[config.mk]
export PLATFORM = asap7
export DESIGN_NAME = bcd_countdown_2digits
export DESIGN_NICKNAME = d
export VERILOG_FILES = /design/src/rtl/bcd_countdown_2digits.sv
export SDC_FILE = /design/constraint.sdc
export NUM_CORES = 1
export LEC_CHECK = 0
export CORE_ASPECT_RATIO = 1.2
export CORE_MARGIN = 1.2
export CORE_UTILIZATION = 55
export CORNER = BC
export DETAILED_ROUTE_END_ITERATION = 10
export DONT_BUFFER_PORTS = 1
export PLACE_DENSITY = 0.73
export SLEW_MARGIN = 10
export SYNTH_ARGS = -nofsm -noshare
export SYNTH_HDL_FRONTEND = slang
export SYNTH_SLANG_ARGS = --single-unit
[constraint.sdc]
# times in ps, capacitances in fF
create_clock -name clk -period 270 [get_ports clk]
set_input_delay 54 -clock clk [delete_from_list [all_inputs] [get_ports clk]]
set_output_delay 54 -clock clk [all_outputs]
set_load 10 [all_outputs]
[src/rtl/bcd_countdown_2digits.sv]
// Two-digit BCD down-counter with load, enable and optional auto-reload.
//
// Ports:
//   clk        - single clock, all state updates on its rising edge
//   reset      - synchronous, active-high; clears count, reload and done, returns to IDLE
//   load       - capture load_value this edge (beats enable)
//   load_value - BCD {tens[7:4], ones[3:0]}; each nibble above 9 is clamped to 9
//   enable     - count-down tick qualifier, only acts in RUN
//   count      - registered BCD value {tens, ones}
//   zero       - combinational decode of count == 8'h00
//   done       - registered one-cycle pulse on the 01 -> 00 expiry edge
//   busy       - high while the FSM is in RUN
//
// Parameter:
//   AUTO_RELOAD - 0: stop at 00 after expiry; 1: stay in RUN and restart
//                 from the reload value on the next enabled edge.
module bcd_countdown_2digits #(
    parameter bit AUTO_RELOAD = 1'b0
) (
    input  logic       clk,
    input  logic       reset,
    input  logic       load,
    input  logic [7:0] load_value,
    input  logic       enable,
    output logic [7:0] count,
    output logic       zero,
    output logic       done,
    output logic       busy
);

    typedef enum logic {
        IDLE = 1'b0,
        RUN  = 1'b1
    } state_t;

    state_t     state_reg, state_next;
    logic [7:0] count_reg, count_next;
    logic [7:0] reload_reg, reload_next;
    logic       done_reg, done_next;
    logic [7:0] load_clamped;

    // Clamp each nibble of the load value into BCD range independently.
    generate
        for (genvar gi = 0; gi < 2; gi++) begin : g_clamp
            assign load_clamped[gi*4 +: 4] =
                (load_value[gi*4 +: 4] > 4'd9) ? 4'd9 : load_value[gi*4 +: 4];
        end
    endgenerate

    always_ff @(posedge clk) begin
        if (reset) begin
            state_reg  <= IDLE;
            count_reg  <= 8'h00;
            reload_reg <= 8'h00;
            done_reg   <= 1'b0;
        end else begin
            state_reg  <= state_next;
            count_reg  <= count_next;
            reload_reg <= reload_next;
            done_reg   <= done_next;
        end
    end

    always_comb begin
        state_next  = state_reg;
        count_next  = count_reg;
        reload_next = reload_reg;
        done_next   = 1'b0;

        if (load) begin
            count_next  = load_clamped;
            reload_next = load_clamped;
            state_next  = (load_clamped != 8'h00) ? RUN : IDLE;
        end else if (enable && (state_reg == RUN)) begin
            if (count_reg == 8'h00) begin
                // Only reachable with auto-reload: the edge after expiry
                // restarts from the captured value.
                count_next = reload_reg;
            end else if (count_reg == 8'h01) begin
                count_next = 8'h00;
                done_next  = 1'b1;
                state_next = AUTO_RELOAD ? RUN : IDLE;
            end else if (count_reg[3:0] != 4'd0) begin
                count_next = {count_reg[7:4], count_reg[3:0] - 4'd1};
            end else begin
                // Borrow from tens; tens cannot be 0 here since count > 01.
                count_next = {count_reg[7:4] - 4'd1, 4'd9};
            end
        end
    end

    assign count = count_reg;
    assign zero  = (count_reg == 8'h00);
    assign done  = done_reg;
    assign busy  = (state_reg == RUN);

endmodule

==> flow_summary.json, run 1 <==
{
  "rows": 21,
  "peakVddDrop_mv": 5.60,
  "tns_ps": 0,
  "criticalPathCategory": "reg2out",
  "detail_route.wirelength_um": 301,
  "grt-ovfl-total": 0,
  "grt_pass1_vias": 1058,
  "synth_cell_types": 27,
  "ant_nets": 0,
  "die_w_um": 7.25,
  "synth_area_um2": 15.5,
  "synth.yosys.seq_area_share_pct": 33.8,
  "status": "complete, no violations",
  "ys_ff_latch": 18,
  "regArea_um2": 5.25,
  "rsz0062_at_grt": "no",
  "top_layer": "M5",
  "synthArstFlopShare_pct": 0,
  "drc": 0,
  "area_growth_pct": 5.63,
  "cap_violations": 0,
  "syn-num-nets": 132,
  "max_slew_margin_pct": 72.0,
  "internal_power_uw": 155,
  "numCtsBuffers": 3,
  "ioPinCount": 23,
  "first_pass_iters": 2,
  "die_h_um": 8.22,
  "p_leak_nw": 8.57,
  "clockPowerShare_pct": 18.9,
  "die-area_um2": 59.6,
  "via_per_inst": 6.65,
  "clk_pin_slew_worst_paths_ps": 22,
  "p_seq_share_pct": 48.8,
  "crit_fanout": 10,
  "fin_area_um2": 16.4,
  "ctsHoldBuffers": 0,
  "worstPathArrival_ps": 175,
  "slowest_stage": "DFFHQNx1",
  "hold_viol": 0,
  "yosysMostFrequentCell": "DFFHQNx1",
  "m2Wirelength_um": 100,
  "clockBufferDepth": 2,
  "synth-main-ff-cell": "DFFHQNx1",
  "syn_area_per_cell_um2": 0.130,
  "sw_frac_of_total_pct": 36.1,
  "m3WireLength_um": 149,
  "core_area_um2": 27.3,
  "synthTopCellsByCount": "18 x DFFHQNx1, 13 x INVx1, 11 x AO21x1",
  "drv_slew": 0,
  "worstMarginPinSlew_ps": 89.5,
  "grt_usage_pct": 6.42,
  "grt_pass1_wl_um": 487,
  "netlist_instances": 120,
  "m4_length_um": 34,
  "place_congestion": 0.475,
  "p_per_area_nw_per_um2": 14700,
  "place_area_um2": 16.2,
  "postCtsSetupRepairBufs": 0,
  "cts_tree": "done",
  "grt_max_degree": 20,
  "clock_latency_ps": 33,
  "fin_skew_ps": 2.29,
  "finish.utilization_pct": 60.2,
  "dp_hpwl_um": 235,
  "fin_crit_sh_pct": 84.8,
  "hold_class": "in2reg",
  "wl_per_cell_um": 1.88,
  "worstPathRequired_ps": 216,
  "synth_area_leaders": "DFFHQNx1 34%, AOI211x1 7.9%, AO21x1 6.2%",
  "fillers": 152,
  "comb_power_share_pct": 32.3,
  "path_cells": "AND4x1 -> AND2x2",
  "cts_resized": 0,
  "cts_root_buf": "BUFx2",
  "drive_gt1_share_pct": 26.3,
  "period_needed_ps": 229,
  "crit_path_end_kind": "primary output",
  "fmax_mhz": 4370,
  "synth_top_area_cell": "DFFHQNx1",
  "io_buffers": 0,
  "fin_nets": 132,
  "multi_input_comb_area_um2": 8.92,
  "setup_viol": 0,
  "clock-sinks": 18,
  "vias": 1064,
  "drt-initial-drc-count": 17,
  "crit_path_max_incr_delay_ps": 56,
  "ys_warn_count": 1,
  "start_kind": "flip-flop",
  "h-tree-depth": 1,
  "n_antenna_cell": 0,
  "synth_top_area_share_pct": 33.8,
  "initial_core_util_pct": 57.0,
  "power_switching_uw": 87.3
}
==> worst paths after layout <==
kind | depth (start not counted) | start | endpoint | slack, ps
setup / recovery | 2 | count[5] | zero | 41
hold reg to reg | 1 | reload_reg[7] | reload_reg[7] | 43
setup reg to reg | 5 | count[5] | count[1] | 72
hold / removal | 1 | reset | reload_reg[6] | 14
==> critical path, delay by kind of cell (launching register included) <==
kind          cells  cell delay (ps)
simple gates      2               82
flops             1               56
==> stage by stage <==
stage	worst slack [ps]	total power [mW]	cells	hold WS, ps
4_1_cts	42.7	0.242	160	13.8
3_5_place_dp	68.7	0.200	157	43.1
3_3_place_gp	71.1	0.200	157	43.3
2_1_floorplan	79.7	0.202	120	41.6
6_report	41.1	0.242	160	14.0
5_1_grt	36.6	0.248	160	12.9
==> kinds of logic (layout without fill, tap and decap cells) <==
| kind of cell | count (synthesis) | after routing | synth area share (%) |
|---|---|---|---|
| flip-flops | 18 | 18 | 33.8 |
| AO/OA/AOI/OAI | 44 | 44 | 33.1 |
| AND/OR/NAND/NOR | 36 | 36 | 23.3 |
| XOR/XNOR | 1 | 1 | 1.03 |
| buffers and inverters | 21 | 19 | 8.82 |
==> cells in the final DEF, fill, tap and decap left out, types with 3 or more instances in the layout <==
| master | n |
|---|---|
| AND2x2 | 5 |
| OAI21x1 | 3 |
| OR3x1 | 3 |
| NOR2x1 | 7 |
| OA211x2 | 7 |
| AOI21x1 | 4 |
| OA21x2 | 9 |
| BUFx2 | 3 |
| AO21x1 | 11 |
| NAND2x1 | 5 |
| DFFHQNx1 | 18 |
| AOI211x1 | 7 |
| INVx1 | 13 |
| AND3x1 | 5 |
==> power groups by stage <==
stage / combinational [mW] / clock, mW / sequential (mW)
after global placement: 0.0780 / 0 / 0.122
after floorplan: 0.0840 / 0 / 0.118
after global routing: 0.0814 / 0.0483 / 0.119
after detailed placement: 0.0781 / 0 / 0.122
final: 0.0782 / 0.0458 / 0.118
after CTS: 0.0784 / 0.0458 / 0.118
==> routing by layer <==
layer  global-route usage [%]  vias to the layer above
M4                       2.80                       15
M7                          0                        -
M5                       2.68                        0
M6                          0                        0
M3                       13.3                       61
M1                          -                      426
M2                       12.5                      562
==> area by class of cell <==
type                    count  area share [%]
repair buffers              2            1.07
clock buffers               3            1.33
multi-input cells          81            54.4
flip-flops and latches     18            32.0
well taps                  42            7.46
inverters                  14            3.82
Power figures use the tool's default switching activity.
==> run 2: changes to the inputs <==
==> constraint.sdc (replaced) <==
# times in ps, capacitances in fF
create_clock -name clk -period 220 [get_ports clk]
set_input_delay 44 -clock clk [delete_from_list [all_inputs] [get_ports clk]]
set_output_delay 44 -clock clk [all_outputs]
set_load 10 [all_outputs]
==> run 2 against run 1 <==
Via count rose by 9.3%. Clock skew rose by 0.62 ps. Die area did not move. Critical path depth rose by 1. Clock power rose by 52%. Sequential cell count did not move. Global-route usage barely moved. Utilization rose by 3.5 points. Sequential share of layout area fell by 1.7 points. Cell area rose by 5.8%. Critical endpoint unchanged.
==> flow_summary.json, run 2 (synthesis results as in run 1) <==
{
  "status": "complete, no violations",
  "fin_nets": 141,
  "reg2reg_slack_ps": 42,
  "top_layer": "M5",
  "place_inst": 166,
  "grt_usage_pct": 6.41,
  "m3WireLength_um": 151,
  "n_antenna_cell": 0,
  "p_leak_nw": 9.52,
  "rr_worst_depth": 5,
  "ioPinCount": 23,
  "cap_violations": 0,
  "setup_viol": 0,
  "p_per_area_nw_per_um2": 18500,
  "io_buffers": 0,
  "first_pass_iters": 3,
  "crit_fanout": 7,
  "worstPathArrival_ps": 172,
  "peakVddDrop_mv": 7.82,
  "fin_total_pwr_uw": 321,
  "clock_latency_ps": 34,
  "worstMarginPinSlew_ps": 70.6,
  "postCtsSetupRepairBufs": 0,
  "drv_slew": 0,
  "via_per_inst": 6.84,
  "m2Wirelength_um": 101,
  "hold_class": "in2reg",
  "rows": 21,
  "clockBufferDepth": 2,
  "hold_ws_ps": 2.81,
  "grt-ovfl-total": 0,
  "drc": 0,
  "area_growth_pct": 11.7,
  "whs_path_depth": 1,
  "start_kind": "flip-flop",
  "drt-initial-drc-count": 13,
  "cts_root_buf": "BUFx2",
  "fin_crit_sh_pct": 98.3,
  "place_congestion": 0.489,
  "tns_ps": 0,
  "core_area_um2": 27.3,
  "die_w_um": 7.25,
  "cts_resized": 0,
  "cts_tree": "done",
  "clock-sinks": 18,
  "rsz0062_at_grt": "no",
  "die_h_um": 8.22,
  "worstPathRequired_ps": 176,
  "period_needed_ps": 216,
  "final_common_cell": "DFFHQNx1",
  "grt_pass1_vias": 1081,
  "criticalPathCategory": "reg2out",
  "ant_nets": 0,
  "clk_pin_slew_worst_paths_ps": 24,
  "layout_common_cells": "17 x DFFHQNx1, 13 x INVx1, 11 x AO21x1, 11 x BUFx3, 9 x OA21x2",
  "fillers": 150,
  "initial_core_util_pct": 57.0,
  "grt_pass1_wl_um": 486,
  "grt_max_degree": 20,
  "h-tree-depth": 1,
  "numCtsBuffers": 3,
  "detail_route.wirelength_um": 302,
  "hold_viol": 0,
  "drive_gt1_share_pct": 34.4,
  "ctsHoldBuffers": 0,
  "fmax_mhz": 4620,
  "vias": 1163,
  "die-area_um2": 59.6,
  "max_slew_margin_pct": 77.9,
  "wl_per_cell_um": 1.78,
  "finalNonFillerCells": 170,
  "crit_path_end_kind": "primary output",
  "m4_length_um": 34,
  "dp_hpwl_um": 233,
  "fin_skew_ps": 2.91
}
-- run 2: where the power goes --
part           internal [mW]  total, mW  leakage, nW  switching (mW)
clock network         0.0294     0.0698        0.217          0.0403
logic                 0.0465      0.110         6.35          0.0638
registers              0.133      0.141         2.95         0.00759
-- run 2: cell type report --
type,instances,area (um^2),share of cell area [%]
inverters,14,0.627,3.61
flip-flops and latches,18,5.26,30.3
well taps,42,1.22,7.05
repair buffers,11,0.962,5.54
clock buffers,4,0.335,1.93
multi-input cells,81,8.95,51.6
-- run 2: critical path: stages (launching register included) --
cell,delay [ps]
DFFHQNx1,54
AND4x2,41
AND2x2,20
BUFx3,21
-- run 2: per-layer routing --
| metal | vias to the layer above | global-route usage [%] |
|---|---|---|
| M7 | - | 0 |
| M6 | 0 | 0 |
| M5 | 0 | 2.54 |
| M4 | 17 | 2.44 |
| M3 | 75 | 13.1 |
| M2 | 626 | 13.2 |
| M1 | 445 | - |
-- run 2: metrics by stage --
stage                     util [%]  setup WS [ps]  instance area, um^2
after detailed placement      62.3           28.8                 17.0
after global placement        62.3           33.2                 17.0
after CTS                     63.6          0.507                 17.3
after global routing          63.7          0.890                 17.4
final                         63.7           3.73                 17.4
after floorplan                  -           29.7                 15.5
-- run 2: path summary, 6_finish.rpt --
check                     start             to
setup / recovery       count[3]           zero
hold / removal            reset  reload_reg[6]
setup reg to reg       count[6]       count[7]
hold reg to reg   reload_reg[3]  reload_reg[3]
==> run 3: changes to the inputs <==
--- a/config.mk
+++ b/config.mk
@@ -9,10 +9,11 @@
 export CORE_MARGIN = 1.2
 export CORE_UTILIZATION = 55
 export CORNER = BC
+export CTS_BUF_LIST = BUFx8_ASAP7_75t_R
 export DETAILED_ROUTE_END_ITERATION = 10
 export DONT_BUFFER_PORTS = 1
 export PLACE_DENSITY = 0.73
-export SLEW_MARGIN = 10
+export SLEW_MARGIN = 20
 export SYNTH_ARGS = -nofsm -noshare
 export SYNTH_HDL_FRONTEND = slang
 export SYNTH_SLANG_ARGS = --single-unit
==> run 3 against run 2 <==
Highest routed layer unchanged. Sequential power hardly changed. Via count decreased by 3.3%. Global-route usage hardly changed. First-iteration DRC count decreased by 7.7%. Critical endpoint unchanged.
==> flow_summary.json, run 3 (synthesis results as in run 1) <==
{
  "status": "complete, no violations",
  "p_per_area_nw_per_um2": 21200,
  "r2r-start": "count[6]",
  "clk_pin_slew_worst_paths_ps": 11,
  "core_area_um2": 27.3,
  "numCtsBuffers": 3,
  "drive_gt1_share_pct": 33.6,
  "die-area_um2": 59.6,
  "crit_fanout": 7,
  "clockBufferDepth": 2,
  "min-delay-start": "reset",
  "clock-sinks": 18,
  "wl_per_cell_um": 1.76,
  "rr_worst_depth": 5,
  "place_congestion": 0.489,
  "fin_crit_sh_pct": 98.5,
  "crit_path_end_kind": "primary output",
  "hold_ws_ps": 5.18,
  "vias": 1125,
  "grt_usage_pct": 6.38,
  "ant_nets": 0,
  "finish.utilization_pct": 65.0,
  "detail_route.wirelength_um": 299,
  "m4_usage_pct": 2.65,
  "ctsHoldBuffers": 0,
  "start_kind": "flip-flop",
  "grt_pass1_wl_um": 487,
  "use_m2_pct": 13.0,
  "period_needed_ps": 217,
  "io_buffers": 0,
  "h-tree-depth": 1,
  "slowest_stage": "DFFHQNx1",
  "peakVddDrop_mv": 9.13,
  "final_common_cell": "DFFHQNx1",
  "ioPinCount": 23,
  "hold_class": "in2reg",
  "max_slew_margin_pct": 77.8,
  "grt-ovfl-total": 0,
  "hold_viol": 0,
  "worstReg2RegEnd": "count[7]",
  "path_cells": "AND4x1 -> AND2x2 -> BUFx3",
  "tns_ps": 0,
  "fmax_mhz": 4610,
  "fin_nets": 141,
  "reg2reg_slack_ps": 43,
  "criticalPathCategory": "reg2out",
  "fin_skew_ps": 1.37,
  "p_leak_nw": 9.88,
  "worstMarginPinSlew_ps": 70.9,
  "drt-initial-drc-count": 12,
  "hold_path_end": "reload_reg[6]",
  "grt_most_used_layer": "M3",
  "worstPathRequired_ps": 176,
  "dp_hpwl_um": 233,
  "initial_core_util_pct": 57.0,
  "n_antenna_cell": 0,
  "setup_viol": 0,
  "die_h_um": 8.22,
  "whs_path_depth": 1,
  "first_pass_iters": 2,
  "grt_max_degree": 20,
  "drv_slew": 0,
  "m3_usage_pct": 13.3,
  "grt_pass1_vias": 1084,
  "cap_violations": 0,
  "crit_path_max_incr_delay_ps": 50,
  "drc": 0,
  "worstPathArrival_ps": 173,
  "via_per_inst": 6.62,
  "area_growth_pct": 14.0,
  "rsz0062_at_grt": "no",
  "clock_latency_ps": 34,
  "cts_root_buf": "BUFx8",
  "die_w_um": 7.25,
  "layout_common_cells": "17 x DFFHQNx1, 13 x INVx1, 11 x AO21x1, 11 x BUFx3, 9 x OA21x2",
  "rows": 21,
  "cts_tree": "done"
}
==> run 3: cell count changes in the layout (fill, tap and decap cells not counted) <==
| cell | previous run | this run |
|---|---|---|
| BUFx8 | 0 | 4 |
| AND4x1 | 0 | 1 |
| AND4x2 | 2 | 1 |
| BUFx4f | 1 | 0 |
| BUFx2 | 3 | 0 |
==> run 3: worst max path at each step <==
stage,from,endpoint
CTS,count[6],zero
global route,count[3],zero
global placement,count[6],count[7]
floorplan,busy,count[7]
detailed placement,count[6],count[7]
finish,count[3],zero
==> run 3: timing repair <==
item / in CTS / in global routing
setup buffers: 0 / 0
setup endpoints to repair: 0 / 1
endpoints found under the hold margin: 0 / 0
resized for setup: 0 / 2
==> run 3: power breakdown <==
group	total [mW]	switching, mW	internal, mW
logic	0.110	0.0636	0.0461
registers	0.142	0.00752	0.134
clock network	0.124	0.0419	0.0821
==> run 3: area by class of cell <==
type / instances / area, um^2
Clock buffer: 4 / 0.700
Multi-Input combinational cell: 81 / 8.94
Tap cell: 42 / 1.22
Timing Repair Buffer: 11 / 0.962
Sequential cell: 18 / 5.26
Inverter: 14 / 0.627
Fill cell: 150 / 9.54
==> run 3: worst max-delay path: cells and delay by family, from the launching register on <==
family / cells / cell delay, ps
simple gates: 2 / 66
flops: 1 / 50
buf+inv: 1 / 21
==> run 3: per-layer routing <==
metal	vias to the layer above	wire [um]
M1	445	-
M2	608	102
M3	60	151
M4	12	34
M5	0	11
M6	0	0
M7	-	0
==> run 3: stage by stage <==
step / setup slack (ps) / std cells / cell area (um^2) / power, mW
after floorplan: 29.7 / 120 / 15.5 / 0.248
after global placement: 33.2 / 166 / 17.0 / 0.254
after detailed placement: 28.8 / 166 / 17.0 / 0.254
after CTS: 3.70 / 170 / 17.7 / 0.376
after global routing: 0.0966 / 170 / 17.7 / 0.385
final: 3.27 / 170 / 17.7 / 0.375
